==> config.mk <==
export PLATFORM = ihp-sg13g2
export DESIGN_NAME = sd_cmd_phys
export DESIGN_NICKNAME = d
export VERILOG_FILES = /design/src/rtl/sd_cmd_phys.sv
export SDC_FILE = /design/constraint.sdc
export NUM_CORES = 1
export LEC_CHECK = 0
export ABC_CLOCK_PERIOD_IN_PS = 3750
export BUFFER_PORTS_ARGS = -buffer_cell sg13g2_buf_2
export CORE_MARGIN = 30
export CORE_UTILIZATION = 59
export CTS_BUF_LIST = sg13g2_buf_16
export CTS_CLUSTER_SIZE = 8
export DETAILED_ROUTE_END_ITERATION = 7
export GPL_TIMING_DRIVEN = 0
export PLACE_DENSITY = 0.87
export SYNTH_ARGS = -nofsm -noshare
export SYNTH_HDL_FRONTEND = slang
export SYNTH_SLANG_ARGS = --single-unit
export TNS_END_PERCENT = 100
==> constraint.sdc <==
create_clock -name sd_clock -period 3.75 [get_ports sd_clock]
set_input_delay 0.375 -clock sd_clock [delete_from_list [all_inputs] [get_ports sd_clock]]
set_output_delay 0.375 -clock sd_clock [all_outputs]
set_load 0.02 [all_outputs]
==> src/rtl/sd_cmd_phys.sv <==
// SD host command-line PHY: serializes the 48-bit command frame onto the CMD pad,
// then turns the pad around and deserializes/CRC-checks the card response.
module sd_cmd_phys #(
    parameter int unsigned TIMEOUT         = 64,
    parameter int unsigned CMD_BITS        = 48,
    parameter int unsigned LONG_RESP_BITS  = 136,
    parameter int unsigned SHORT_RESP_BITS = 48
) (
    input  logic         sd_clock,
    input  logic         reset,
    input  logic         strobe_in,
    input  logic         ack_in,
    input  logic [5:0]   cmd_index,
    input  logic [31:0]  cmd_arg,
    input  logic [1:0]   resp_type,
    output logic         pad_output_input,
    output logic         pad_enable,
    output logic         pad_data_in,
    input  logic         pad_data_out,
    output logic [135:0] response,
    output logic         ack_out,
    output logic         idle_out,
    output logic         timeout_error,
    output logic         crc_error
);

    localparam logic [2:0] IDLE      = 3'd0;
    localparam logic [2:0] SEND      = 3'd1;
    localparam logic [2:0] WAIT_RESP = 3'd2;
    localparam logic [2:0] RECEIVE   = 3'd3;
    localparam logic [2:0] DONE      = 3'd4;

    localparam logic [7:0]  SEND_LAST  = 8'(CMD_BITS - 1);
    localparam logic [7:0]  SHORT_LAST = 8'(SHORT_RESP_BITS - 1);
    localparam logic [7:0]  LONG_LAST  = 8'(LONG_RESP_BITS - 1);
    localparam logic [15:0] TMO_LAST   = 16'(TIMEOUT - 1);

    // Serial CRC7 (x^7 + x^3 + 1, init 0) over 40 bits, MSB first.
    function automatic logic [6:0] crc7_40(input logic [39:0] d);
        logic [6:0] c;
        logic       fb;
        c = 7'h00;
        for (int i = 39; i >= 0; i--) begin
            fb = d[i] ^ c[6];
            c  = {c[5:0], 1'b0} ^ (fb ? 7'h09 : 7'h00);
        end
        return c;
    endfunction

    logic [2:0]   state_q, state_d;
    logic [47:0]  frame_q, frame_d;
    logic [7:0]   bit_cnt_q, bit_cnt_d;
    logic [7:0]   rx_cnt_q, rx_cnt_d;
    logic [15:0]  tmo_cnt_q, tmo_cnt_d;
    logic [1:0]   resp_type_q, resp_type_d;
    logic [135:0] response_q, response_d;
    logic         timeout_q, timeout_d;
    logic         crc_err_q, crc_err_d;

    logic [39:0]  tx_body;
    logic [135:0] rx_shift;
    logic         resp_long;

    assign tx_body   = {2'b01, cmd_index, cmd_arg};
    assign rx_shift  = {response_q[134:0], pad_data_out};
    assign resp_long = (resp_type_q == 2'd2);

    always_comb begin
        state_d     = state_q;
        frame_d     = frame_q;
        bit_cnt_d   = bit_cnt_q;
        rx_cnt_d    = rx_cnt_q;
        tmo_cnt_d   = tmo_cnt_q;
        resp_type_d = resp_type_q;
        response_d  = response_q;
        timeout_d   = timeout_q;
        crc_err_d   = crc_err_q;

        case (state_q)
            IDLE: begin
                if (strobe_in) begin
                    frame_d     = {tx_body, crc7_40(tx_body), 1'b1};
                    bit_cnt_d   = 8'd0;
                    resp_type_d = resp_type;
                    response_d  = '0;
                    timeout_d   = 1'b0;
                    crc_err_d   = 1'b0;
                    state_d     = SEND;
                end
            end
            SEND: begin
                frame_d = {frame_q[46:0], 1'b1};
                if (bit_cnt_q == SEND_LAST) begin
                    tmo_cnt_d = 16'd0;
                    state_d   = (resp_type_q == 2'd0) ? DONE : WAIT_RESP;
                end else begin
                    bit_cnt_d = bit_cnt_q + 8'd1;
                end
            end
            WAIT_RESP: begin
                // A start bit on the final count still wins over the timeout.
                if (!pad_data_out) begin
                    response_d = rx_shift;
                    rx_cnt_d   = 8'd1;
                    state_d    = RECEIVE;
                end else if (tmo_cnt_q == TMO_LAST) begin
                    timeout_d = 1'b1;
                    state_d   = DONE;
                end else begin
                    tmo_cnt_d = tmo_cnt_q + 16'd1;
                end
            end
            RECEIVE: begin
                response_d = rx_shift;
                if (rx_cnt_q == (resp_long ? LONG_LAST : SHORT_LAST)) begin
                    if (!resp_long) begin
                        crc_err_d = (crc7_40(rx_shift[47:8]) != rx_shift[7:1]);
                    end
                    state_d = DONE;
                end else begin
                    rx_cnt_d = rx_cnt_q + 8'd1;
                end
            end
            DONE: begin
                if (ack_in) begin
                    state_d = IDLE;
                end
            end
            default: state_d = IDLE;
        endcase
    end

    always_ff @(posedge sd_clock or negedge reset) begin
        if (!reset) begin
            state_q     <= IDLE;
            frame_q     <= '1;
            bit_cnt_q   <= 8'd0;
            rx_cnt_q    <= 8'd0;
            tmo_cnt_q   <= 16'd0;
            resp_type_q <= 2'd0;
            response_q  <= '0;
            timeout_q   <= 1'b0;
            crc_err_q   <= 1'b0;
        end else begin
            state_q     <= state_d;
            frame_q     <= frame_d;
            bit_cnt_q   <= bit_cnt_d;
            rx_cnt_q    <= rx_cnt_d;
            tmo_cnt_q   <= tmo_cnt_d;
            resp_type_q <= resp_type_d;
            response_q  <= response_d;
            timeout_q   <= timeout_d;
            crc_err_q   <= crc_err_d;
        end
    end

    always_comb begin
        pad_output_input = (state_q == SEND);
        pad_enable       = (state_q == SEND) || (state_q == WAIT_RESP) || (state_q == RECEIVE);
        pad_data_in      = (state_q == SEND) ? frame_q[47] : 1'b1;
        idle_out         = (state_q == IDLE);
        ack_out          = (state_q == DONE);
    end

    assign response      = response_q;
    assign timeout_error = timeout_q;
    assign crc_error     = crc_err_q;

endmodule

======== Word-level counts from Yosys, hierarchy flattened ========
Cells that the tools add are included.
cells by class
  bitwise operators ....................... 153
  reductions and logical operators ........ 19
  add/sub/neg operators ................... 3
  equality and inequality tests ........... 21
  mux-type cells .......................... 110
operators with widths
  operator               count
  $xor 7x4->7            73
  $pmux 136 s3           1
  $mux 4                 78
  $mux 136               2
  $pmux 48 s2            1
  $xor 1x1->1            71
  $mux 16                3
  $mux 48                1
  $mux 8                 5
  $pmux 16 s2            1
  $pmux 8 s2             2
  $mux 3                 7
  $ne 2x2->1 const B     10
  $add 16x1->16 const B  1
  $add 8x1->8 const B    2
  $eq 16x6->1 const B    1
  $pmux 3 s5             1
  $reduce_and 4->1       3
  $xor 6x4->6            2
  $reduce_bool 2->1      5
  $reduce_and 3->1       3
  $eq 8x6->1 const B     1
  $eq 8x8->1             1
  $ne 7x7->1             1
  17 further kinds       30
storage, ports and cells
  flip-flop bits (word level) ............. 223
  word-level logic and storage cells ...... 315
  output and inout port bits .............. 143
  input bits .............................. 45

======== Longest topological paths before layout ========
Gate-level depths: netlist of the first run.
  depth after elaboration ................. 117
  depth in mapped cells ................... 12

======== Worst setup path before layout of the first run ========
Ideal clock, no wire load.
  kind .................................... reg-to-reg
  start ................................... reg tmo_cnt_q[0]
  end ..................................... reg state_q[2]
  clock period less this slack ............ 1603 ps
  library setup time ...................... 117 ps
  required time ........................... 3633 ps
  stages on the path, launching flop included .. 13
  arrival time ............................ 1487 ps
  setup slack ............................. 2147 ps
  cells stage by stage .................... dfrbpq_1 > buf_16 > and4_1 > buf_8 > and3_2 > and4_1 > o21ai_1 > and3_2 > buf_8 > nand2_2 > nand3b_1 > nor4_2 > a21o_1
between the ends
  word-level cells in the longest chain between the ends .. 3
ends and longest elaborated chain
  what                        line  source
  start: declaration          54    logic [15:0] tmo_cnt_q, tmo_cnt_d;
  start signal: assignment    149   tmo_cnt_q <= tmo_cnt_d;
  $eq 16x6->1                 106   end else if (tmo_cnt_q == TMO_LAST) begin
  $ne 3x3->1 (no line)        n/a
  $reduce_and 5->1 (no line)  n/a
  end signal: assignment      145   state_q <= state_d;
  end: declaration            50    logic [2:0] state_q, state_d;
No other way between the ends.
A chain may end at the register's enable or synchronous reset.

======== Final worst setup path of the first run ========
  start ................................... reg state_q[2]
  end ..................................... reg state_q[2]
between the ends
  word-level cells in the longest chain between the ends .. 3
  elaborated cells between the ends (all ways) .. 12
  classes of those cells .................. eq/ne: 9; mux: 1; reduce/logical: 2
ends and longest elaborated chain
  what                                          line  source
  $eq 3x2->1 (tied with other cells)            79    case (state_q)
  $ne 3x3->1 (no line) (tied with other cells)  n/a
  $reduce_and 5->1 (no line)                    n/a
Parallel ways exist; a longest one is shown, timed or not.

==> results.md, run 1 <==
GRT:
- The number of global-route vias before repair came to 9,597.
- The overflow left after global routing is 0.
- Entering global routing, the biggest net connects 9 pins.
- Global routing used approximately a tenth of the available tracks across all layers.
- The number of antenna violations at the first check in global routing is 0.
- The global-route wire length before repair is 69,000 um.

Worst setup path:
- For the worst setup path, the data arrival time is 2.21 ns.
- The kind of start point of the critical path is a flop.
- The most repeated library cell on the critical path is buf_1.
- In this run the critical register-to-register path is launched from state_q[2].
- The worst register-to-register path ends at state_q[2].
- The worst register-to-register path has a depth of 14.
- The critical-path maximum fanout is 8.
- The slowest stage of the critical path belongs to the cell buf_1.
- The biggest cell delay along the critical path is 0.20 ns.
- For flop-to-flop paths, the worst setup slack is around 1.7 ns.
- The worst endpoint required time is 3.87 ns.
- Broken down by cell family, the worst path's largest delay share belongs to simple AND/OR/NAND/NOR gates.
- Traced cell by cell, the critical path runs through buf_8, buf_1, nor2_1, nand2_2, inv_4, buf_1, nand2b_2, and3_2, buf_8, buf_1, nand2_2, nand3b_1, nor4_2, a21o_1.
- The kind of capture point of the worst setup path is a flop.
- The worst setup path category is flop to flop.
- The total buffers and inverters traversed by the critical path is 6.

Route:
- Dividing the detail-routed wire length by the instance count gives 29.6 um.
- Wires add up to 45,100 um.
- The total routed wire length on the Metal2 layer is 23,100 um.
- Before antenna repair, the detailed router went through 5 iterations.
- Using the TritonRoute via totals, the vias-per-cell ratio works out to roughly 6.2.
- The number of vias in the routed layout is about 9,500.
- The Metal3 routed wirelength is 19,900 um.
- The highest metal layer carrying signal wires in the routed design is Metal5.
- The detailed router finished its first iteration with 598 violations.
- Once detail routing completed, the nets flagged for antenna violations numbered 0.
- The remaining routing DRC violations is 0.
- In the detailed route, the total length drawn on Metal4 is 2210 um.

Timing:
- The worst-case clock skew is 0.00784 ns.
- Setup repair after global routing left no endpoint under its margin.
- The max-slew violation count is 0.
- For the finished layout, the period the worst path requires is 2.09 ns.
- In this run the tightest slew margin relative to its limit is 88.9%.
- The number of failing hold endpoints at the final stage was 0.
- The max-fanout violation count is 0.
- The fmax is 479 MHz.
- The measured slew at the worst slew-check pin is between 0.2 and 0.3 ns.
- Setup total negative slack on the finished layout was measured at 0 ns.
- In the finished design, the share of the clock period the worst path needs comes to between 50% and 60%.
- Setup violations remaining at the end of the flow were counted as 0.

Placement:
- At the end of routability-driven placement, the weighted congestion stood at 0.576.
- The count of buffers added on input and output ports is 187.
- The wire-length estimate of the detail-placed layout is 35,500 um.
- Once placement finished, the instance area stood at 0.0227 mm2.
- After detailed placement, the design holds a cell count of around 1,500.

Power and ir drop:
- The net load switching power is ~2.0 mW.
- In this run the static leakage power is 769 nW.
- The internal cell power is between 5 and 6 mW.
- The clock share of power is 25.5%.
- The worst voltage drop across the vdd grid is 0.00353 V.
- The fraction of power consumed by sequential logic is 49.7%.
- The fraction of power spent switching nets is 26.3%.
- In this run, the combinational gates consume 24.8% of the power.
- The total power divided by cell area is approximately 320 mW/mm2.

Synth:
- After synthesis, flip-flops and latches occupy 53.8% of the total area.
- The area fraction of the dominant cell type after synthesis is 53.8%.
- Yosys attributes the largest share of cell area to dfrbpq_1, xnor2_1, o21ai_1.
- The total nets after synthesis is 1,241.
- Dividing the synthesized area by the synthesized cell count gives roughly 17 um2.
- The biggest area consumer among synthesized cells is dfrbpq_1.
- The cell area after technology mapping is 0.0202 mm2.
- The number of synthesized register bits is 222.
- The gate count of the mapped netlist is 1,196.
- After synthesis, the netlist uses 38 different library cells.
- For this run, the number of Yosys warnings is 1.

Floorplan:
- The flow inserted 0 tap cells.
- The boundary pin count is 188.
- The floorplan step set the die height to 245 um.
- The standard-cell row count is 48.
- The floorplan step set the die width to 245 um.
- The die covers 0.0601 mm2.
- The starting density of the core is 60.3%.
- After floorplanning, the core was sized to cover 0.0335 mm2.

Layout:
- The share of final-layout standard cells stronger than drive strength 1 is 16.3%.
- For this run, the number of standard cells in the final layout without fillers is 1,523.
- The post-route cell area is 0.0242 mm2.
- The repair_antennas step left the layout with diodes totalling 0.
- The filler cell count in the final layout is ~1,400.
- At the end of the flow, the number of nets in the layout was 1,569.
- The layout overhead on the synthesized area is 19.6%.

Clock network:
- TritonCTS built the clock tree.
- The longest clock path from root to sink contains 3 buffers.
- The clock root buffer master is buf_16.
- For this design, the sink count on the clock tree is 222.
- After clock tree synthesis, the clock-pin slew on the worst setup and hold paths is approximately 0.03 ns.
- The insertion delay of the later-clocked pin in the worst-skew pair is 0.25 ns.
- The total of hold buffers inserted after clock tree synthesis is 0.
- The number of buffers inserted by post-CTS setup repair is 0.
- The number of H-tree branching levels is 2.
- The post-cts sizing count is 0.
- The number of buffers created by CTS is 33.

Worst hold path:
- The worst min-delay path category is flop to flop.
- In this run the most critical hold path is launched from frame_q[47].
- The path with the worst hold slack has its endpoint at frame_q[47].
- The cell count of the worst hold path is 2.

Outcome:
- The run finished with clean final reports.

Job:
- The tool flagged a number of max-cap violations equal to 0.
power groups by stage:
stage / clock network [mW] / registers (mW) / logic [mW]
detailed placement: 0 / 3.85 / 1.85
CTS: 1.96 / 3.82 / 1.88
finish: 1.96 / 3.82 / 1.90
global route: 2.05 / 3.85 / 2.08
floorplan: 0 / 3.82 / 1.23
global placement: 0 / 3.86 / 1.63
synth_stat cells (all sizes together):
cell,number
xor2,33
nand2b,2
nor2,63
and2,8
nand2,37
mux2,4
or2,5
or3,2
a21oi,17
nand4,3
and3,7
nand3,153
o21ai,173
a21o,2
a22oi,10
and4,4
nor4,3
nor3,10
dfrbpq,222
buf,80
a221oi,38
xnor2,133
nand3b,1
inv,181
nor2b,5
through the flow:
| step | utilization (%) | hold WS, ns | setup slack, ns | power, mW |
|---|---|---|---|---|
| 6_report | 72.1 | 0.286 | 1.66 | 7.69 |
| 3_5_place_dp | 67.6 | 0.276 | 1.71 | 5.70 |
| 3_3_place_gp | 65.3 | 0.275 | 0.499 | 5.49 |
| 2_1_floorplan | - | 0.263 | 2.15 | 5.05 |
| 4_1_cts | 72.1 | 0.266 | 1.67 | 7.67 |
| 5_1_grt | 72.1 | 0.271 | 1.49 | 7.98 |
worst register-to-register path: cells and delay by family, from the launching register on:
family	cells	stage delay, ns
AND/OR/NAND/NOR	7	0.99
buffers and inverters	6	0.72
flip-flops	1	0.18
AO/OA/AOI/OAI	1	0.10
kinds of logic after synthesis:
kind of cell           after synthesis  synth area share [%]
buffers and inverters              261                  8.72
XOR/XNOR                           166                  11.9
AO/OA/AOI/OAI                      240                  11.9
multiplexers                         4                 0.359
flip-flops                         222                  53.8
AND/OR/NAND/NOR                    303                  13.2
layout by cell type, fill, tap and decap left out, types with 3 or more instances in the layout:
master      n
dfrbpq_1  222
buf_2     190
inv_1     179
o21ai_1   173
buf_1     172
nand3_1   153
xnor2_1   133
nor2_1     61
a221oi_1   38
nand2_1    34
buf_16     34
xor2_1     33
a21oi_1    17
nor3_1     10
a22oi_1    10
buf_8       8
and2_1      8
nor2b_1     4
and3_1      4
and4_1      4
or2_1       4
mux2_1      4
nand2_2     3
and3_2      3
nand4_1     3
routing by layer:
layer / global-route usage [%] / up-vias
Metal1: - / 4783
Metal2: 24.0 / 4406
Metal3: 14.9 / 306
Metal5: 0 / -
Metal4: 0.547 / 2
how the worst max path moves through the flow:
stage	start	end	slack (ns)	depth (start not counted)
2_1_floorplan	tmo_cnt_q[0]	state_q[2]	2.15	12
3_3_place_gp	reset	frame_q[29]	0.50	1
3_5_place_dp	state_q[2]	state_q[2]	1.71	14
4_1_cts	state_q[2]	pad_data_in	1.67	10
5_1_grt	state_q[2]	state_q[2]	1.49	14
6_report	state_q[2]	state_q[2]	1.66	14
sequential cells by signal, summed over array words and instances (netlist names):
register / cells
response: 136
rx_cnt_q: 8
resp_type_q: 2
frame_q: 47
crc_error: 1
bit_cnt_q: 8
timeout_error: 1
state_q: 3
tmo_cnt_q: 16
final cells by class:
type                    instances  area (um2)  area share (%)
repair buffers                293        2470            10.2
clock buffers                  33        1500            6.19
flip-flops and latches        222       10900            45.0
plain buffers                  80         769            3.18
inverters                     181         992            4.11
clock inverters                 1        7.26          0.0300
multi-input cells             713        7570            31.3
(Power assumes the default switching activity.)
==> run 2, diff against run 1 <==
- ABC_CLOCK_PERIOD_IN_PS: 3750 -> 2150
- CORE_UTILIZATION: 59 -> 57
- PLACE_DENSITY: 0.87 -> 0.84
- clock period: 3.75 -> 2.15 ns (I/O delays scaled with it)
==> run 2 against run 1 <==
Effect of this change:
- clock power grew 74%
- fmax rose by 5.3%
- clock-buffer cell count unchanged
- sequential power up 75%
- largest power group unchanged
- register-to-register slack got worse by 1.5 ns
- largest cell class unchanged
- total power is 74% higher
- sequential share of layout area barely moved
- first-iteration DRC count is 5.5% lower
- critical endpoint is now state_q[0]
- routed wire length shrank 0.45%
==> results.md, run 2 (same netlist as run 1, synthesis figures left out) <==
Floorplan:
- In this run the core area contains 49 standard-cell rows.
- The die is 248 um wide.
- The overall die area is 0.0616 mm2.
- The starting density of the core is between 50 and 60%.
- The tap cell count is 0.
- The floorplan die height is 248 um.
- In this run the standard cell core region covers roughly 0.035 mm2.
- The boundary pin count is 188.

Timing:
- Summed over all failing endpoints, the final setup total negative slack is 0 ns.
- Based on the critical path, the design can be clocked at up to 504 MHz.
- The number of failing hold endpoints at the final stage is 0.
- The max-slew violation count was 0.
- Setup violations remaining at the end of the flow were counted as 0.
- The least setup slack across all paths after layout is about 0.17 ns.
- The final hold slack is 0.127 ns.
- The measured slew at the worst slew-check pin is ~0.29 ns.
- The time the final worst path needs with I/O delays and setup is 1.98 ns.
- Setup repair after global routing left no endpoint under its margin.
- For the final database, setup skew stands at 0.00647 ns.
- The max-fanout violation count came to 0.
- The post-route fraction of the period consumed by the critical path is 92.2%.
- In this run the tightest slew margin relative to its limit is roughly nine tenths.

Worst setup path:
- The total buffers and inverters traversed by the critical path is 7.
- The worst endpoint required time is ~2.3 ns.
- The critical path goes through buf_8, buf_1, nor2_1, nand2_2, inv_4, buf_1, nand2b_2, and3_2, buf_8, buf_1, nand2_2, nand3b_1, buf_2, nor3_1, a21oi_1.
- The critical-path maximum fanout is 8.
- On the worst path, the slowest cell contributes a delay of approximately 0.18 ns.
- The most repeated library cell on the critical path is buf_1.
- The worst setup path is captured at a flop.
- The critical path's slowest cell is dfrbpq_1.
- In this design, the largest share of critical-path delay is due to simple AND/OR/NAND/NOR gates.
- Data on the critical path arrives at its endpoint at approximately 2.1 ns.
- The worst setup path category is flop to flop.
- The kind of start point of the critical path is a flop.

Clock network:
- The clock drives 222 sinks.
- Counting along the longest clock path gives a buffer depth of 3.
- After clock tree synthesis, the clock-pin slew on the worst setup and hold paths is 0.03 ns.
- TritonCTS built the clock tree.
- In this run, CTS created clock tree buffers numbering 33.
- The tree is rooted in a buf_16.
- Buffers inserted to repair hold after CTS numbered 0.
- The insertion delay of the later-clocked pin in the worst-skew pair is 0.25 ns.
- The number of H-tree branching levels is 2.

GRT:
- The global router's overall resource usage is 9.36%.
- The largest net degree at the start of global routing is 9.
- The number of global-route vias before repair was 9,562.
- The number of antenna violations at the first check in global routing came to 0.
- After global routing the overflow that remains totals 0.
- The global-route wire length before repair is 68,300 um.

Route:
- The post-detailed-route count of antenna-violating nets is 0.
- Across all layers, the routed design uses about 9,400 vias.
- The per-cell routed wire length is 29.5 um.
- The routed wire length is 44,900 um.
- After detailed routing, the number of vias per cell comes to 6.18.
- The total iterations of the first detailed-routing run is 6.
- The remaining routing DRC violations is 0.
- After the first detailed-routing iteration, the DRC count stood at approximately 570.

Layout:
- The post-route cell area is ~0.024 mm2.
- Summing all multi-input logic gate instances after layout gives 0.00757 mm2.
- After the flow finishes, the layout carries non-filler instances totaling 1,523.
- The total number of nets in the final design is around 1,600.
- 0 antenna diodes ended up in the layout.
- The register area is 0.0109 mm2.
- After filler insertion, the fill cell instance count of the layout stands at roughly 1,500.
- In the layout the commonest cells are dfrbpq_1, buf_2, inv_1.
- The final core utilization is 69.6%.
- The layout overhead on the synthesized area is 19.7%.
- The most common cell after layout, fill and taps aside is dfrbpq_1.
- Of the cells placed in the final design, the portion with a size suffix greater than 1 is between 15 and 20%.
- The number of flip-flops in the largest register is 136.

Power and ir drop:
- The clock network is responsible for between 20 and 30% of the overall power.
- The total power divided by cell area is 554 mW/mm2.
- The analysis attributes to net switching a power of 3.51 mW.
- Of the total power, registers draw between 40% and 50%.
- The fraction of power spent switching nets is 26.2%.
- The internal portion of the total power is 9.89 mW.
- The worst voltage drop across the vdd grid is 0.00616 V.
- In this run, the combinational gates consume between 20% and 30% of the power.
- The post-route total power is around 13 mW.
- The analysis attributes to cell leakage a power of 841 nW.

Placement:
- After detailed placement, the total cell area comes to about 0.023 mm2.
- The HPWL after detailed placement is ~35,000 um.
- The number of placed instances, taps included, is between 1,000 and 1,500.
- The number of buffer cells added on primary ports is 187.
- The final weighted congestion in routability-driven placement is 0.576.
- The pre-CTS setup slack is 0.126 ns.

Worst hold path:
- The worst min-delay path category is primary input to flop.

Outcome:
- The run finished with clean final reports.

Job:
- The max-capacitance violation count is 0.
==> run 2: final timing paths <==
check,cells after the start,slack (ns),end,from
max,15,0.17,state_q[0],state_q[2]
min,2,0.13,frame_q[8],cmd_arg[0]
min reg2reg,2,0.29,timeout_error,timeout_error
max reg2reg,15,0.17,state_q[0],state_q[2]
max in group asynchronous,6,0.76,response[91],reset
min in group asynchronous,3,0.61,response[50],reset
==> run 2: repair_timing <==
item                                    in CTS  in global routing
resized for setup                            0                  2
endpoints found under the setup margin       0                 71
setup buffers                                0                  1
==> run 2: layout make-up <==
class / count / share of cell area (%)
clock buffers: 33 / 6.19
clock inverters: 1 / 0.0300
multi-input cells: 713 / 31.3
inverters: 181 / 4.10
flip-flops and latches: 222 / 45.0
plain buffers: 80 / 3.18
repair buffers: 293 / 10.2
==> run 2: metal layers <==
| layer | track usage, % | up-vias | wire length [um] |
|---|---|---|---|
| Metal5 | 0 | - | 45 |
| Metal4 | 0.302 | 2 | 1670 |
| Metal2 | 23.0 | 4367 | 23000 |
| Metal3 | 15.0 | 275 | 20300 |
| Metal1 | - | 4769 | - |
==> run 2: power by group through the flow <==
stage,logic (mW),clock network (mW),registers [mW]
floorplan,2.15,0,6.66
global placement,2.84,0,6.73
detailed placement,3.22,0,6.71
CTS,3.27,3.43,6.67
global route,3.65,3.57,6.71
finish,3.32,3.42,6.67
==> run 3, diff against run 2 <==
- SETUP_SLACK_MARGIN: default -> 0.2
==> run 3 against run 2 <==
Effect of this change:
- die area is the same
- fmax grew 8.1%
- utilization grew 0.22 points
- flip-flop and latch count is the same
- clock power is essentially flat
- design area grew 0.32%
==> results.md, run 3 (same netlist as run 1, synthesis figures left out) <==
Route:
- After detailed routing, the average wire length per cell comes to a little under 30 um.
- The number of vias in the routed layout is 9,425.
- For this run, design rule violations remaining after detail routing come to 0.
- The routed wire length is 45,100 um.
- The post-detailed-route count of antenna-violating nets is 0.
- The number of DRC violations after detailed-routing iteration 0 is 592.
- Before antenna repair, the detailed router went through 4 iterations.
- The post-detailed-route via-to-cell ratio is ~6.2.

Layout:
- The count of inserted antenna diode cells is 0.
- The most common cell after layout, fill and taps aside is dfrbpq_1.
- Counting the fill cells in the layout gives 1,519.
- The post-route cell area is about 0.024 mm2.
- The total number of nets in the final design is around 1,600.
- The library cells used most frequently in the layout, excluding fill and tap cells, are dfrbpq_1, buf_2, inv_1.
- The share of final-layout standard cells stronger than drive strength 1 is 17.7%.
- The register with the most flip-flops in the layout has 136 of them.
- The layout overhead on the synthesized area is 20.1%.

Clock network:
- The insertion delay of the later-clocked pin in the worst-skew pair is 0.25 ns.
- In this run the deepest clock path goes through 3 buffers.
- In this run, post-CTS hold repair placed 0 buffers.
- The total number of clock tree sinks is 222.
- The tree is rooted in a buf_16.
- The TritonCTS clock tree is done.
- Counting the buffers created by CTS gives 33.
- The H-tree was split into 2 levels.
- The clock transition at the registers of the reported paths is 0.02 ns.

Floorplan:
- The die outline width is 248 um.
- During I/O placement, the number of pins put on the boundary was approximately 190.
- The floorplan has 49 rows.
- Measured along the y axis, the die boundary spans 248 um.
- The design received a total of 0 well taps at floorplan.
- Once the floorplan was initialized, standard cells occupied 58.1% of the core.
- The floorplan step defined a die boundary enclosing 0.0616 mm2.
- The core region area is roughly 0.035 mm2.

Power and ir drop:
- The worst voltage drop across the vdd grid is between 0.007 and 0.008 V.
- The internal portion of the total power is between 9 and 10 mW.
- The net load switching power is 3.53 mW.
- Of the total power, registers draw roughly half.
- The fraction of power spent switching nets is about a quarter.
- The combinational group share of total power is 25.1%.
- For this design the ratio of total power to cell area is 555 mW/mm2.
- The clock share of power is 25.3%.
- Summed over all cells, the static leakage comes to 839 nW.
- Power comes to 13.5 mW.

Timing:
- The number of failing hold endpoints at the final stage is 0.
- After routing, the total negative slack on setup checks comes to 0 ns.
- The max-fanout violation count is 0.
- The post-route fraction of the period consumed by the critical path is 85.3%.
- The worst-case clock skew is 0.00498 ns.
- The measured slew at the worst slew-check pin is 0.258 ns.
- Across all hold checks on the routed design, the worst slack comes to 0.127 ns.
- The max-slew violation count was 0.
- Setup repair after global routing left no endpoint under its margin.
- The time the final worst path needs with I/O delays and setup is between 1.5 and 2 ns.
- Derived from the worst setup path, the maximum achievable clock frequency is between 500 and 600 MHz.
- The final setup violation count is 0.
- Measured against its own limit, the worst slew margin works out to 89.7%.

Worst hold path:
- The worst min-delay path category is primary input to flop.

GRT:
- The number of global-route vias before repair is 9,564.
- The largest net degree at the start of global routing is 9.
- In the global route stage, overall resource usage came out at 9.37%.
- The first global-routing pass estimated roughly 68,000 um of wire.
- Global routing finished with a remaining overflow of 0.
- The number of antenna violations at the first check in global routing is 0.

Worst setup path:
- The worst setup path is launched from a flop.
- Data on the critical path is required at its endpoint by 2.27 ns.
- Of all nets on the critical path, the largest fanout is 8.
- STA classifies the critical path endpoint as a flop.
- The data arrival at the endpoint of the critical path is 1.96 ns.
- The critical path is of the flop to flop type.

Job:
- Across the run, the number of max-cap violations was 0.

Placement:
- The congestion estimate from routability-driven global placement came to 0.576.
- The half-perimeter wire length after detailed placement is about 35,000 um.
- After detailed placement, the total cell area comes to 0.0227 mm2.
- The count of buffers added on input and output ports is between 150 and 200.

Outcome:
- The flow ran to the end, and the final reports show no timing, DRC or antenna violations.
==> run 3: worst paths after layout <==
check | from | endpoint | slack, ns | depth (start not counted)
worst min-delay path | cmd_arg[0] | frame_q[8] | 0.13 | 2
worst min register to register | timeout_error | timeout_error | 0.29 | 2
max in group asynchronous | reset | response[91] | 0.79 | 6
worst max-delay path | tmo_cnt_q[0] | state_q[0] | 0.31 | 14
min in group asynchronous | reset | response[50] | 0.59 | 3
worst max register to register | tmo_cnt_q[0] | state_q[0] | 0.31 | 14
==> run 3: power by group through the flow <==
stage	logic, mW	clock network (mW)	registers (mW)
2_1_floorplan	2.15	0	6.66
3_3_place_gp	2.84	0	6.73
3_5_place_dp	3.22	0	6.71
4_1_cts	3.28	3.43	6.67
5_1_grt	3.71	3.57	6.71
6_report	3.39	3.41	6.67
==> run 3: worst max-delay path, cell delays in order (launching register included) <==
cell and delay (ns):
dfrbpq_1 0.21, buf_16 0.09, and4_1 0.15, buf_8 0.08
and3_2 0.15, and4_1 0.17, o21ai_1 0.07, and3_2 0.12
buf_8 0.08, buf_2 0.12, nand2_2 0.08, nand3b_1 0.13
buf_2 0.12, nor3_1 0.09, a21oi_1 0.05
==> run 3: cell type report <==
type                    instances  area, um2  area share, %
multi-input cells             713       7580           31.2
clock inverters                 1       7.26         0.0299
repair buffers                297       2540           10.5
inverters                     181        992           4.09
flip-flops and latches        222      10900           44.8
clock buffers                  33       1500           6.17
plain buffers                  80        771           3.18
==> run 3: metrics by stage <==
stage	util, %	setup WS, ns	cells
3_5_place_dp	65.2	0.126	1488
2_1_floorplan	-	0.547	1196
3_3_place_gp	63.0	-0.999	1383
6_report	69.8	0.315	1527
5_1_grt	69.8	0.196	1527
4_1_cts	69.6	0.203	1523
==> run 3: metal layers <==
metal / part of all wire, % / vias up / routed length [um] / global-route usage (%)
Metal1: - / 4778 / - / -
Metal2: 51 / 4376 / 23100 / 23.1
Metal3: 45 / 269 / 20500 / 15.0
Metal4: 3.3 / 2 / 1500 / 0.302
Metal5: 0.035 / - / 16 / 0
==> run 3: what timing repair did <==
| action | in CTS | in global routing |
|---|---|---|
| pin swaps | 1 | 3 |
| setup buffers | 1 | 4 |
| gates cloned | 0 | 0 |
| setup endpoints to repair | 74 | 149 |
| gates resized for setup | 2 | 20 |
